**src/rtl/io_input_ctrl.sv**
```systemverilog
// io_input_ctrl
// Read controller for the memory-mapped input port block (channels 0-2).
// Each raw external word is synchronized through two flops, debounced, and
// held in a stable shadow register. MEM-stage loads are served over a
// 4-phase req/ack handshake; unmapped addresses return zero with rd_err.
// A per-channel change flag is set on every accepted stable update, cleared
// when that channel is read, and irq is the registered OR of the flags.
//
// Ports:
//   clk               system clock, rising edge
//   rst_n             synchronous active-low reset
//   raw_in0..raw_in2  asynchronous external input words
//   rd_req, rd_addr   load request (held until ack) and its address
//   rd_data           returned word, valid with rd_ack, held afterwards
//   rd_ack            one-cycle acknowledge pulse
//   rd_err            with rd_ack, marks an unmapped address
//   chg_flag          per-channel new-stable-value flags
//   irq               registered OR of chg_flag
//
// Read FSM states:
//   state    | meaning
//   IDLE     | waiting for rd_req, captures rd_addr
//   LOOKUP   | decode captured address, launch response
//   RESP     | rd_ack high for this single cycle
//   WAIT_REL | response given, waiting for rd_req to drop

`ifndef DATA_LEN
`define DATA_LEN 32
`endif
`ifndef REG_ADDR_LEN
`define REG_ADDR_LEN 6
`endif

module io_input_ctrl #(
  parameter int                       DEBOUNCE_CYCLES = 16,
  parameter int                       CNT_W           = 5,
  parameter logic [`REG_ADDR_LEN-1:0] BASE_ADDR       = 6'b110000
) (
  input  logic                     clk,
  input  logic                     rst_n,
  input  logic [`DATA_LEN-1:0]     raw_in0,
  input  logic [`DATA_LEN-1:0]     raw_in1,
  input  logic [`DATA_LEN-1:0]     raw_in2,
  input  logic                     rd_req,
  input  logic [`REG_ADDR_LEN-1:0] rd_addr,
  output logic [`DATA_LEN-1:0]     rd_data,
  output logic                     rd_ack,
  output logic                     rd_err,
  output logic [2:0]               chg_flag,
  output logic                     irq
);

  localparam int DW  = `DATA_LEN;
  localparam int AW  = `REG_ADDR_LEN;
  localparam int NCH = 3;

  localparam logic [CNT_W-1:0] CNT_MAX  = CNT_W'(DEBOUNCE_CYCLES - 1);
  localparam logic [AW-1:0]    ADDR_CH0 = BASE_ADDR;
  localparam logic [AW-1:0]    ADDR_CH1 = BASE_ADDR + AW'(1);
  localparam logic [AW-1:0]    ADDR_CH2 = BASE_ADDR + AW'(2);

  typedef enum logic [1:0] {
    IDLE     = 2'd0,
    LOOKUP   = 2'd1,
    RESP     = 2'd2,
    WAIT_REL = 2'd3
  } state_t;

  logic [DW-1:0]    raw    [NCH];
  logic [DW-1:0]    sync1  [NCH];
  logic [DW-1:0]    sync2  [NCH];
  logic [DW-1:0]    stable [NCH];
  logic [CNT_W-1:0] cnt    [NCH];
  logic [NCH-1:0]   upd;

  state_t           state;
  logic [AW-1:0]    addr_q;
  logic             hit;
  logic [1:0]       sel;
  logic [DW-1:0]    sel_data;
  logic [NCH-1:0]   rd_clr;
  logic [NCH-1:0]   chg_next;

  assign raw[0] = raw_in0;
  assign raw[1] = raw_in1;
  assign raw[2] = raw_in2;

  // Debounce completes on the edge where a differing value has already
  // persisted DEBOUNCE_CYCLES-1 cycles; that edge is the DEBOUNCE_CYCLES-th.
  always_comb begin
    upd = '0;
    for (int i = 0; i < NCH; i++) begin
      upd[i] = (sync2[i] != stable[i]) && (cnt[i] == CNT_MAX);
    end
  end

  always_ff @(posedge clk) begin
    if (!rst_n) begin
      for (int i = 0; i < NCH; i++) begin
        sync1[i]  <= '0;
        sync2[i]  <= '0;
        stable[i] <= '0;
        cnt[i]    <= '0;
      end
    end else begin
      for (int i = 0; i < NCH; i++) begin
        sync1[i] <= raw[i];
        sync2[i] <= sync1[i];
        if (sync2[i] == stable[i]) begin
          cnt[i] <= '0;
        end else if (cnt[i] == CNT_MAX) begin
          stable[i] <= sync2[i];
          cnt[i]    <= '0;
        end else begin
          cnt[i] <= cnt[i] + CNT_W'(1);
        end
      end
    end
  end

  // Address decode on the captured address, full-width compare.
  always_comb begin
    hit      = 1'b1;
    sel      = 2'd0;
    sel_data = '0;
    if (addr_q == ADDR_CH0) begin
      sel      = 2'd0;
      sel_data = stable[0];
    end else if (addr_q == ADDR_CH1) begin
      sel      = 2'd1;
      sel_data = stable[1];
    end else if (addr_q == ADDR_CH2) begin
      sel      = 2'd2;
      sel_data = stable[2];
    end else begin
      hit = 1'b0;
    end
  end

  // A read clears its channel's flag, but a same-edge stable update sets it
  // again: the set term is OR-ed in last so it wins.
  always_comb begin
    rd_clr = '0;
    if (state == LOOKUP && hit) begin
      rd_clr = NCH'(1) << sel;
    end
    chg_next = (chg_flag & ~rd_clr) | upd;
  end

  always_ff @(posedge clk) begin
    if (!rst_n) begin
      chg_flag <= '0;
      irq      <= 1'b0;
    end else begin
      chg_flag <= chg_next;
      irq      <= |chg_next;
    end
  end

  always_ff @(posedge clk) begin
    if (!rst_n) begin
      state   <= IDLE;
      addr_q  <= '0;
      rd_data <= '0;
      rd_ack  <= 1'b0;
      rd_err  <= 1'b0;
    end else begin
      case (state)
        IDLE: begin
          if (rd_req) begin
            addr_q <= rd_addr;
            state  <= LOOKUP;
          end
        end
        LOOKUP: begin
          // Issued even if rd_req dropped meanwhile; RESP then goes to IDLE.
          rd_data <= sel_data;
          rd_ack  <= 1'b1;
          rd_err  <= ~hit;
          state   <= RESP;
        end
        RESP: begin
          rd_ack <= 1'b0;
          rd_err <= 1'b0;
          state  <= rd_req ? WAIT_REL : IDLE;
        end
        WAIT_REL: begin
          if (!rd_req) begin
            state <= IDLE;
          end
        end
        default: state <= IDLE;
      endcase
    end
  end

endmodule

```
**config.mk**
```make
export PLATFORM = ihp-sg13g2
export DESIGN_NAME = io_input_ctrl
export DESIGN_NICKNAME = d
export VERILOG_FILES = /design/src/rtl/io_input_ctrl.sv
export SDC_FILE = /design/constraint.sdc
export NUM_CORES = 1
export LEC_CHECK = 0
export BUFFER_PORTS_ARGS = -buffer_cell sg13g2_buf_2
export CORE_MARGIN = 20
export CORE_UTILIZATION = 35
export CTS_BUF_LIST = sg13g2_buf_4
export CTS_CLUSTER_DIAMETER = 100
export DETAILED_ROUTE_END_ITERATION = 10
export PLACE_DENSITY = 0.58
export SLEW_MARGIN = 20
export SYNTH_ARGS = -nofsm -noshare
export SYNTH_HDL_FRONTEND = slang
export SYNTH_SLANG_ARGS = --single-unit
export TNS_END_PERCENT = 20
```
**constraint.sdc**
```tcl
create_clock -name clk -period 3 [get_ports clk]
set_input_delay 0.45 -clock clk [delete_from_list [all_inputs] [get_ports clk]]
set_output_delay 0.45 -clock clk [all_outputs]
set_load 0.02 [all_outputs]
```
==> results of run 1 <==
where the power goes:
group          switching, W  internal (W)
combinational      0.000209      0.000151
sequential        0.0000631       0.00643
clock               0.00100      0.000704
final cells by class:
type                    count  area (um^2)  share of cell area, %
multi-input cells         794         8300                   26.8
clock inverters             2         12.7                 0.0411
repair buffers            236         1970                   6.37
flip-flops and latches    349        17100                   55.3
tie cells                 349         2530                   8.19
clock buffers              57          827                   2.67
inverters                  36          196                  0.633
worst reg2reg max path: stages (launching register included):
cell      delay, ps
dfrbpq_1        230
xnor2_1         140
nand4_1         180
nor4_2          170
a21o_1          210
buf_1           230
buf_1           260
mux2_1          210
and2_1           80
per-layer routing:
layer / track usage, % / vias to the layer above
Metal2: 15.6 / 3802
Metal1: - / 5145
Metal4: 0 / 0
Metal5: 0 / -
Metal3: 10.2 / 77
sequential cells by signal (all words and copies together), names as in the netlist, 2 cells and up:
register / flops
sync2: 96
rd_data: 32
stable: 96
state: 2
cnt: 15
sync1: 96
chg_flag: 3
addr_q: 6
synthesized netlist by cell type (all sizes together), types with 2 or more instances:
cell type and number:
nand3 6, nand2 115, xnor2 99, nand2b 7, nor3 3, and2 256
nor4 8, or2 3, xor2 6, a21oi 11, mux2 64, nor2 48
o21ai 99, dfrbpq 349, and4 2, a22oi 32, nand4 27, buf 75
a21o 4, inv 36
worst paths after layout:
path / start / end / depth (start not counted)
worst max-delay path: stable[0][41]$_SDFFCE_PN0P_ / stable[0][45]$_SDFFCE_PN0P_ / 8
worst min-delay path: raw_in0[7] / sync1[0][7]$_SDFF_PN0_ / 2
worst max register to register: stable[0][41]$_SDFFCE_PN0P_ / stable[0][45]$_SDFFCE_PN0P_ / 8
worst min register to register: sync1[0][38]$_SDFF_PN0_ / sync2[0][38]$_SDFF_PN0_ / 1
logic make-up after synthesis:
group / share of synthesized area [%]
AOI/OAI and AO/OA: 5.30
xor gates and xnor gates: 5.74
buffers and inverters: 4.35
DFF: 64.4
muxes: 4.37
other: 0.0273
and+or+nand+nor: 15.8
through the flow:
stage	total power, W	util, %	hold slack [ps]	cell area, um^2	setup slack [ps]
after floorplan	0.00681	-	248	29100	1770
after global placement	0.00695	40.2	254	30100	1210
after detailed placement	0.00695	40.2	251	30100	1190
after CTS	0.00862	41.3	148	30900	1160
after global routing	0.00882	41.3	110	30900	1040
final	0.00857	41.3	178	30900	1160
cell usage in the layout (no fill, tap or decap), drive strengths merged:
cell,Yosys,routed
nor2,48,48
mux2,64,64
a22oi,32,32
and4,2,2
or3,1,1
tiehi,1,349
xnor2,99,99
nor3,3,3
xor2,6,6
or2,3,3
nor2b,1,1
buf,75,293
inv,36,38
nand2,115,115
o21ai,99,99
a21o,4,4
nand4,27,27
nor4,8,8
nand3b,1,1
nand2b,7,7
and3,1,1
and2,256,256
dfrbpq,349,349
nand3,6,6
a21oi,11,11
==> metrics.md, run 1 <==
| Metric | Value |
|---|---|
| Status | finished clean |
| # diodes | 0 |
| Peak Freq | about 0.54 GHz |
| Pleak | between 2000 and 3000 nW |
| Most frequent CP cell | buf_1 |
| DRC | 0 |
| Hold/Removal Path Class | primary input to flop |
| Routed wire length | 47600 um |
| ANT nets after route | 0 |
| WL/cell | 26.1 um |
| Post-synth top area share | 64.4% |
| Pwr/cell area | 277 mW/mm^2 |
| Metal3 WL post-DR | between 20000 and 25000 um |
| Clk_skew | 23.3 ps |
| Die Y | 315 um |
| Yosys cell types | 32 |
| Max-cap violations | 0 |
| TritonCTS Buffers | 53 |
| Buffers on Ports | 142 |
| Max-fanout violation count | 0 |
| Pin count of the biggest net entering global routing | 9 |
| Root Buffer | buf_4 |
| Post-CTS Resized | 0 |
| First-pass GRT wire length | roughly 70000 um |
| Clock Latency Late Sink | roughly 430 ps |
| H-tree depth | 3 |
| Mapped Area | 0.0266 mm^2 |
| CTS Buffer Depth | 3 |
| RSZ-0062 raised after global routing | no |
| CTS Sinks | 349 |
| Share of cells above drive strength 1 | 11.5% |
| Fillers | 4579 |
| Initial antenna violation count | 0 |
| Top FF cell, synth | dfrbpq_1 |
| CTS tree | built |
| CP bufs+invs | 2 |
| Min cycle time layout | 1840 ps |
| GRT Residual Overflow | 0 |
| Worst EP arrival | 2140 ps |
| Synth area leaders | dfrbpq_1 (64%), and2_1 (8.7%), xnor2_1 (5.4%) |
| Crit end category | flop |
| Initial DRC count | 325 |
| Cell Rows | 72 |
| Setup-failing EPs final | 0 |
| GPL Wtd Cong | 0.505 |
| Worst slew margin | 84.9% |
| Fin nets | 1924 |
| Largest fanout on the critical path | 8 |
| Setup TNS | 0 ps |
| Placed cell count | 1764 |
| Synth warn | 3 |
| Post-CTS Setup Repair Bufs | 0 |
| Num ports | between 100 and 150 |
| CP peak stage delay | 260 ps |
| Final Cycle Share | about three fifths |
| N_taps | 0 |
| Fin. max-slew vios | 0 |
| Vias in the first global route | ~10000 |
| Top delay family on crit path | buffers and inverters |
| Highest-delay cell along the critical path | buf_1 |
| Crit path cell chain | xnor2_1 -> nand4_1 -> nor4_2 -> a21o_1 -> buf_1 -> buf_1 -> mux2_1 -> and2_1 |
| Avg Inst Size Synth | 21.2 um^2 |
| Sequential share of the synthesized area | 64.4% |
| Vias per cell | about 5.0 |
| Mapped Cells | 1255 |
| Non-filler cells, final | around 1800 |
| Setup Crit Path Kind | flop to flop |
| Worst Setup Start Kind | flop |
| Vias | 9024 |
| Area delta synth->final | 16.5% |
| Die area | 0.0995 mm^2 |
| Routed wl Metal4 | 468 um |
| Final hold vios | 0 |
| Worst slew pin tran | 378 ps |
| Chip width | 315 um |
| Detail Placement HPWL | 38600 um |
| Top Metal Used | Metal4 |
| CP required | 3300 ps |
| Initial core utilization | 35.5% |
| Yosys top cell by area | dfrbpq_1 |
| Reg clk slew, reported paths | 60 ps |
| VDD IR max | 8.48 mV |
| TritonRoute pass-1 iters | 5 |
| #FFs+latches synth | 349 |
| Metal2 WL | 26400 um |
| Post-CTS Hold Fix Bufs | 0 |
| Core area | 0.0749 mm^2 |
| GRT Resource Usage Total | under 10% |
| FF-to-FF setup slack | 1160 ps |
Power figures use the tool's default switching activity.
==> inputs of run 2 (changes only) <==
--- a/config.mk
+++ b/config.mk
@@ -11,7 +11,7 @@
 export CTS_BUF_LIST = sg13g2_buf_4
 export CTS_CLUSTER_DIAMETER = 100
 export DETAILED_ROUTE_END_ITERATION = 10
-export PLACE_DENSITY = 0.58
+export PLACE_DENSITY = 0.6
 export SLEW_MARGIN = 20
 export SYNTH_ARGS = -nofsm -noshare
 export SYNTH_HDL_FRONTEND = slang
==> constraint.sdc (replaced) <==
create_clock -name clk -period 1.65 [get_ports clk]
set_input_delay 0.2475 -clock clk [delete_from_list [all_inputs] [get_ports clk]]
set_output_delay 0.2475 -clock clk [all_outputs]
set_load 0.02 [all_outputs]
==> metrics.md, run 2 (same netlist as run 1, synthesis figures left out) <==
| Metric | Value |
|---|---|
| N_taps | 0 |
| Vias in the first global route | 10300 |
| Buffers on Ports | 142 |
| Crit path depth | 7 |
| Crit path cell chain | xnor2_1 -> nand4_1 -> nor4_2 -> nand2_2 -> a21o_1 -> buf_1 -> o21ai_1 |
| Largest regs | stable (96), sync1 (96), sync2 (96) |
| Hold Path Stages | 4 |
| VDD IR max | 7.70 mV |
| CTS Buffer Depth | 3 |
| TritonCTS Buffers | 53 |
| Die area | 0.0995 mm^2 |
| Root Buffer | buf_4 |
| Critical path startpoint | sync2[0][3]$_SDFF_PN0_ |
| Worst slew margin | 88.4% |
| Setup-failing EPs final | 0 |
| Vias | around 9600 |
| Peak Freq | roughly 0.64 GHz |
| Setup Crit Path Kind | flop to flop |
| Post-CTS Setup Repair Bufs | 0 |
| Reg clk slew, reported paths | 60 ps |
| Setup TNS | 0 ps |
| WL/cell | approximately 25 um |
| Status | finished clean |
| Routed wire length | 48900 um |
| Num ports | around 140 |
| Fin nets | 2045 |
| ANT nets after route | 0 |
| GRT Resource Usage Total | 6.44% |
| CTS tree | built |
| Cell Rows | a little over 70 |
| Clock Latency Late Sink | between 400 and 500 ps |
| Crit end category | flop |
| Final Cycle Share | 94.3% |
| Setup Slack @ Placement | 131 ps |
| Initial antenna violation count | 0 |
| Final hold vios | 0 |
| Initial core utilization | 35.5% |
| Hold endpoint | chg_flag[0]$_SDFF_PN0_ |
| Clk_skew | roughly 26 ps |
| Highest-delay cell along the critical path | nor4_2 |
| CP bufs+invs | 1 |
| Tot Pwr | ~0.016 W |
| GPL Wtd Cong | 0.501 |
| Pleak | 2790 nW |
| Share of cells above drive strength 1 | 11.7% |
| Detail Placement HPWL | 39100 um |
| Area delta synth->final | 23.5% |
| Worst slew pin tran | 291 ps |
| Fin. max-slew vios | 0 |
| Pin count of the biggest net entering global routing | 9 |
| H-tree depth | 3 |
| Largest fanout on the critical path | 8 |
| Commonest cells after routing, fill and taps aside | dfrbpq_1 (349), tiehi (349), and2_1 (256) |
| Max-cap violations | 0 |
| Initial DRC count | 374 |
| Worst EP arrival | ~1800 ps |
| DRC | 0 |
| Chip width | 315 um |
| # diodes | 0 |
| TritonRoute pass-1 iters | 4 |
| Hold WS | ~220 ps |
| Worst R2R Path Depth | 7 |
| GRT Residual Overflow | 0 |
| Vias per cell | 4.95 |
| CTS Sinks | 349 |
| Pwr/cell area | 479 mW/mm^2 |
| Final WS setup | 94.6 ps |
| Worst Setup Start Kind | flop |
| Hold/Removal Path Class | primary input to flop |
| CP required | 1930 ps |
| R2R Path End | stable[0][14]$_SDFFCE_PN0P_ |
| Worst R2R Start | sync2[0][3]$_SDFF_PN0_ |
| Min cycle time layout | 1560 ps |
| Core area | 0.0749 mm^2 |
| Max-fanout violation count | 0 |
| Die Y | 315 um |
| Core Util, Final | 43.8% |
| RSZ-0062 raised after global routing | no |
| Worst hold start | rst_n |
| FF-to-FF setup slack | 90 ps |
| CP peak stage delay | 230 ps |
| First-pass GRT wire length | 73200 um |
| Top delay family on crit path | simple AND/OR/NAND/NOR gates |
## run 2: cell types whose count changed in the layout (fill, tap and decap cells not counted), sizes merged
| cell | before | now |
|---|---|---|
| inv | 38 | 37 |
| buf | 293 | 311 |
| dlygate4sd3 | 0 | 103 |
## run 2: worst max-delay path by stage
stage,to
after floorplan,stable[0][64]$_SDFFCE_PN0P_
after global placement,stable[0][41]$_SDFFCE_PN0P_
after detailed placement,stable[0][77]$_SDFFCE_PN0P_
after CTS,stable[0][69]$_SDFFCE_PN0P_
after global routing,stable[0][14]$_SDFFCE_PN0P_
final,stable[0][14]$_SDFFCE_PN0P_
## run 2: through the flow
| step | cells | cell area (um^2) |
|---|---|---|
| global placement | 1782 | 30300 |
| CTS | 1943 | 32800 |
| floorplan | 1603 | 29100 |
| global route | 1943 | 32800 |
| finish | 1943 | 32800 |
| detailed placement | 1782 | 30300 |
## run 2: report_power, final
part | internal, W | switching (W) | total (W)
sequential | 0.0117 | 0.000106 | 0.0118
clock | 0.00128 | 0.00181 | 0.00309
combinational | 0.000413 | 0.000411 | 0.000824
total | 0.0134 | 0.00233 | 0.0157
## run 2: layer usage
| layer | vias up | wire length (um) | global-route usage [%] |
|---|---|---|---|
| Metal1 | 5389 | - | - |
| Metal2 | 4111 | 27000 | 16.3 |
| Metal3 | 115 | 20800 | 9.98 |
| Metal4 | 2 | 1110 | 0.141 |
| Metal5 | - | 0 | 0 |
## run 2: final cells by class
type                    count  area (um^2)
repair buffers            357         3830
multi-input cells         794         8300
clock buffers              57          827
clock inverters             1         10.9
tie cells                 349         2530
fillers                  4424        42100
flip-flops and latches    349        17100
inverters                  36          196
## run 2: repair_timing
item	CTS	global route
endpoints found under the setup margin	0	1
hold endpoints to repair	104	0
hold buffers	103	0
resized for setup	0	1
## run 2: tightest hold or removal path: cells and delay by family
kind | cells | cell delay [ps]
AND/OR/NAND/NOR | 2 | 190
buffers and inverters | 1 | 100
AO/OA/AOI/OAI | 1 | 80
==> inputs of run 3 (changes only) <==
--- a/config.mk
+++ b/config.mk
@@ -11,6 +11,7 @@
 export CTS_BUF_LIST = sg13g2_buf_4
 export CTS_CLUSTER_DIAMETER = 100
 export DETAILED_ROUTE_END_ITERATION = 10
+export GPL_TIMING_DRIVEN = 0
 export PLACE_DENSITY = 0.6
 export SLEW_MARGIN = 20
 export SYNTH_ARGS = -nofsm -noshare
==> metrics.md, run 3 (same netlist as run 1, synthesis figures left out) <==
| Metric | Value |
|---|---|
| Crit end category | flop |
| H-tree depth | 3 |
| Root Buffer | buf_4 |
| Die area | 0.0995 mm^2 |
| Clock Latency Late Sink | approximately 440 ps |
| CTS Sinks | 349 |
| Initial antenna violation count | 0 |
| Initial DRC count | 373 |
| Critical path startpoint | stable[0][69]$_SDFFCE_PN0P_ |
| Reg clk slew, reported paths | approximately 60 ps |
| Worst Setup Start Kind | flop |
| R2R Path End | stable[0][82]$_SDFFCE_PN0P_ |
| CTS tree | built |
| Fin nets | 2089 |
| Fin. max-slew vios | 0 |
| Detail Placement HPWL | 42700 um |
| Max-cap violations | 0 |
| Status | finished clean |
| Vias in the first global route | 10700 |
| Commonest cells after routing, fill and taps aside | tiehi (349), dfrbpq_1 (335), and2_1 (256) |
| Pin count of the biggest net entering global routing | 9 |
| Clk_skew | 27.4 ps |
| Core area | 0.0749 mm^2 |
| Cell Rows | 72 |
| Design area | 0.0336 mm^2 |
| Largest fanout on the critical path | 8 |
| Chip width | around 320 um |
| First-pass GRT wire length | 78100 um |
| Min cycle time layout | 1590 ps |
| Die Y | 315 um |
| Final Cycle Share | 96.6% |
| Num ports | 143 |
| WL/cell | between 20 and 30 um |
| Hold WS | about 150 ps |
| GPL Wtd Cong | slightly above 0.5 |
| # diodes | 0 |
| Core Util, Final | 44.9% |
| Worst slew pin tran | ~300 ps |
| Pleak | ~2700 nW |
| GRT Resource Usage Total | 7.02% |
| Hold/Removal Path Class | primary input to flop |
| Worst slew margin | 88.2% |
| Pwr/cell area | 470 mW/mm^2 |
| Share of cells above drive strength 1 | 13.3% |
| Setup Crit Path Kind | flop to flop |
| DRC | 0 |
| TritonCTS Buffers | 53 |
| Worst EP arrival | between 1500 and 2000 ps |
| Vias per cell | 4.94 |
| Initial core utilization | 35.5% |
| Routed wire length | 53300 um |
| TritonRoute pass-1 iters | 4 |
| Area delta synth->final | 26.6% |
| Worst R2R Path Depth | 9 |
| Most common cell after layout, fill and taps aside | tiehi |
| RSZ-0062 raised after global routing | yes |
| VDD IR max | 7.07 mV |
| Max-fanout violation count | 0 |
| DP Area | 0.0309 mm^2 |
| Vias | 9815 |
| GRT Residual Overflow | 0 |
| N_taps | 0 |
| FF-to-FF setup slack | approximately 55 ps |
| CP required | 1960 ps |
| ANT nets after route | 0 |
| CTS Buffer Depth | 3 |
| Setup-failing EPs final | 0 |
| Worst setup endpoint | stable[0][82]$_SDFFCE_PN0P_ |
| Buffers on Ports | 141 |
| Largest regs | stable (96), sync1 (96), sync2 (96) |
| Peak Freq | 0.627 GHz |
| Worst R2R Start | stable[0][69]$_SDFFCE_PN0P_ |
| Final hold vios | 0 |
[run 3: final cells by class]
cell class                      count  area (um^2)
Sequential cell                   349        17100
Timing Repair Buffer              327         3660
Multi-Input combinational cell    794         8310
Clock buffer                       57          827
Buffer                             74          951
Fill cell                        4418        41200
Inverter                           36          196
Clock inverter                      2         12.7
Tie cell                          349         2530
[run 3: worst min-delay path by stage]
stage | startpoint | slack, ps | to | cells after the start
6_report | rst_n | 150 | stable[0][31]$_SDFFCE_PN0P_ | 5
3_5_place_dp | sync1[0][78]$_SDFF_PN0_ | 250 | sync2[0][78]$_SDFF_PN0_ | 1
5_1_grt | rst_n | 90 | stable[0][31]$_SDFFCE_PN0P_ | 5
3_3_place_gp | sync1[0][95]$_SDFF_PN0_ | 250 | sync2[0][95]$_SDFF_PN0_ | 1
4_1_cts | rst_n | 110 | stable[0][31]$_SDFFCE_PN0P_ | 5
2_1_floorplan | cnt[1][4]$_SDFF_PN0_ | 250 | cnt[1][4]$_SDFF_PN0_ | 2
[run 3: where the power goes]
part	total (W)	internal [W]	switching, W
sequential	0.0118	0.0117	0.000110
clock	0.00310	0.00128	0.00182
combinational	0.000896	0.000444	0.000452
total	0.0158	0.0134	0.00238
[run 3: per-layer routing]
| layer | vias to the layer above | wire length, um | global-route usage, % |
|---|---|---|---|
| Metal3 | 117 | 23300 | 11.2 |
| Metal5 | - | 3 | 0 |
| Metal4 | 2 | 984 | 0.120 |
| Metal2 | 4203 | 29100 | 17.4 |
| Metal1 | 5493 | - | - |
[run 3: repair_timing]
action / in CTS / in global routing
setup buffers: 11 / 7
pin swaps: 9 / 24
setup endpoints to repair: 79 / 86
hold buffers: 103 / 0
hold endpoints to repair: 104 / 0
gates resized for setup: 15 / 25
gates cloned: 0 / 0
[run 3: critical path, cell delays in order, from the launching register on]
cell      delay [ps]
dfrbpq_2         210
xnor2_1          140
nand4_1          190
nor4_2           200
a21o_1           170
buf_8            100
buf_16            80
buf_4            120
mux2_1           170
and2_1            80
[run 3: per-stage QoR]
| step | instances | setup TNS, ps | setup WS, ps | total power (W) |
|---|---|---|---|---|
| 2_1_floorplan | 1603 | 0 | 417 | 0.0124 |
| 3_3_place_gp | 1744 | -3880 | -182 | 0.0127 |
| 3_5_place_dp | 1811 | -47190 | -530 | 0.0127 |
| 4_1_cts | 1984 | 0 | 3.44 | 0.0159 |
| 5_1_grt | 1988 | -16.5 | -6.36 | 0.0163 |
| 6_report | 1988 | 0 | 55.4 | 0.0158 |
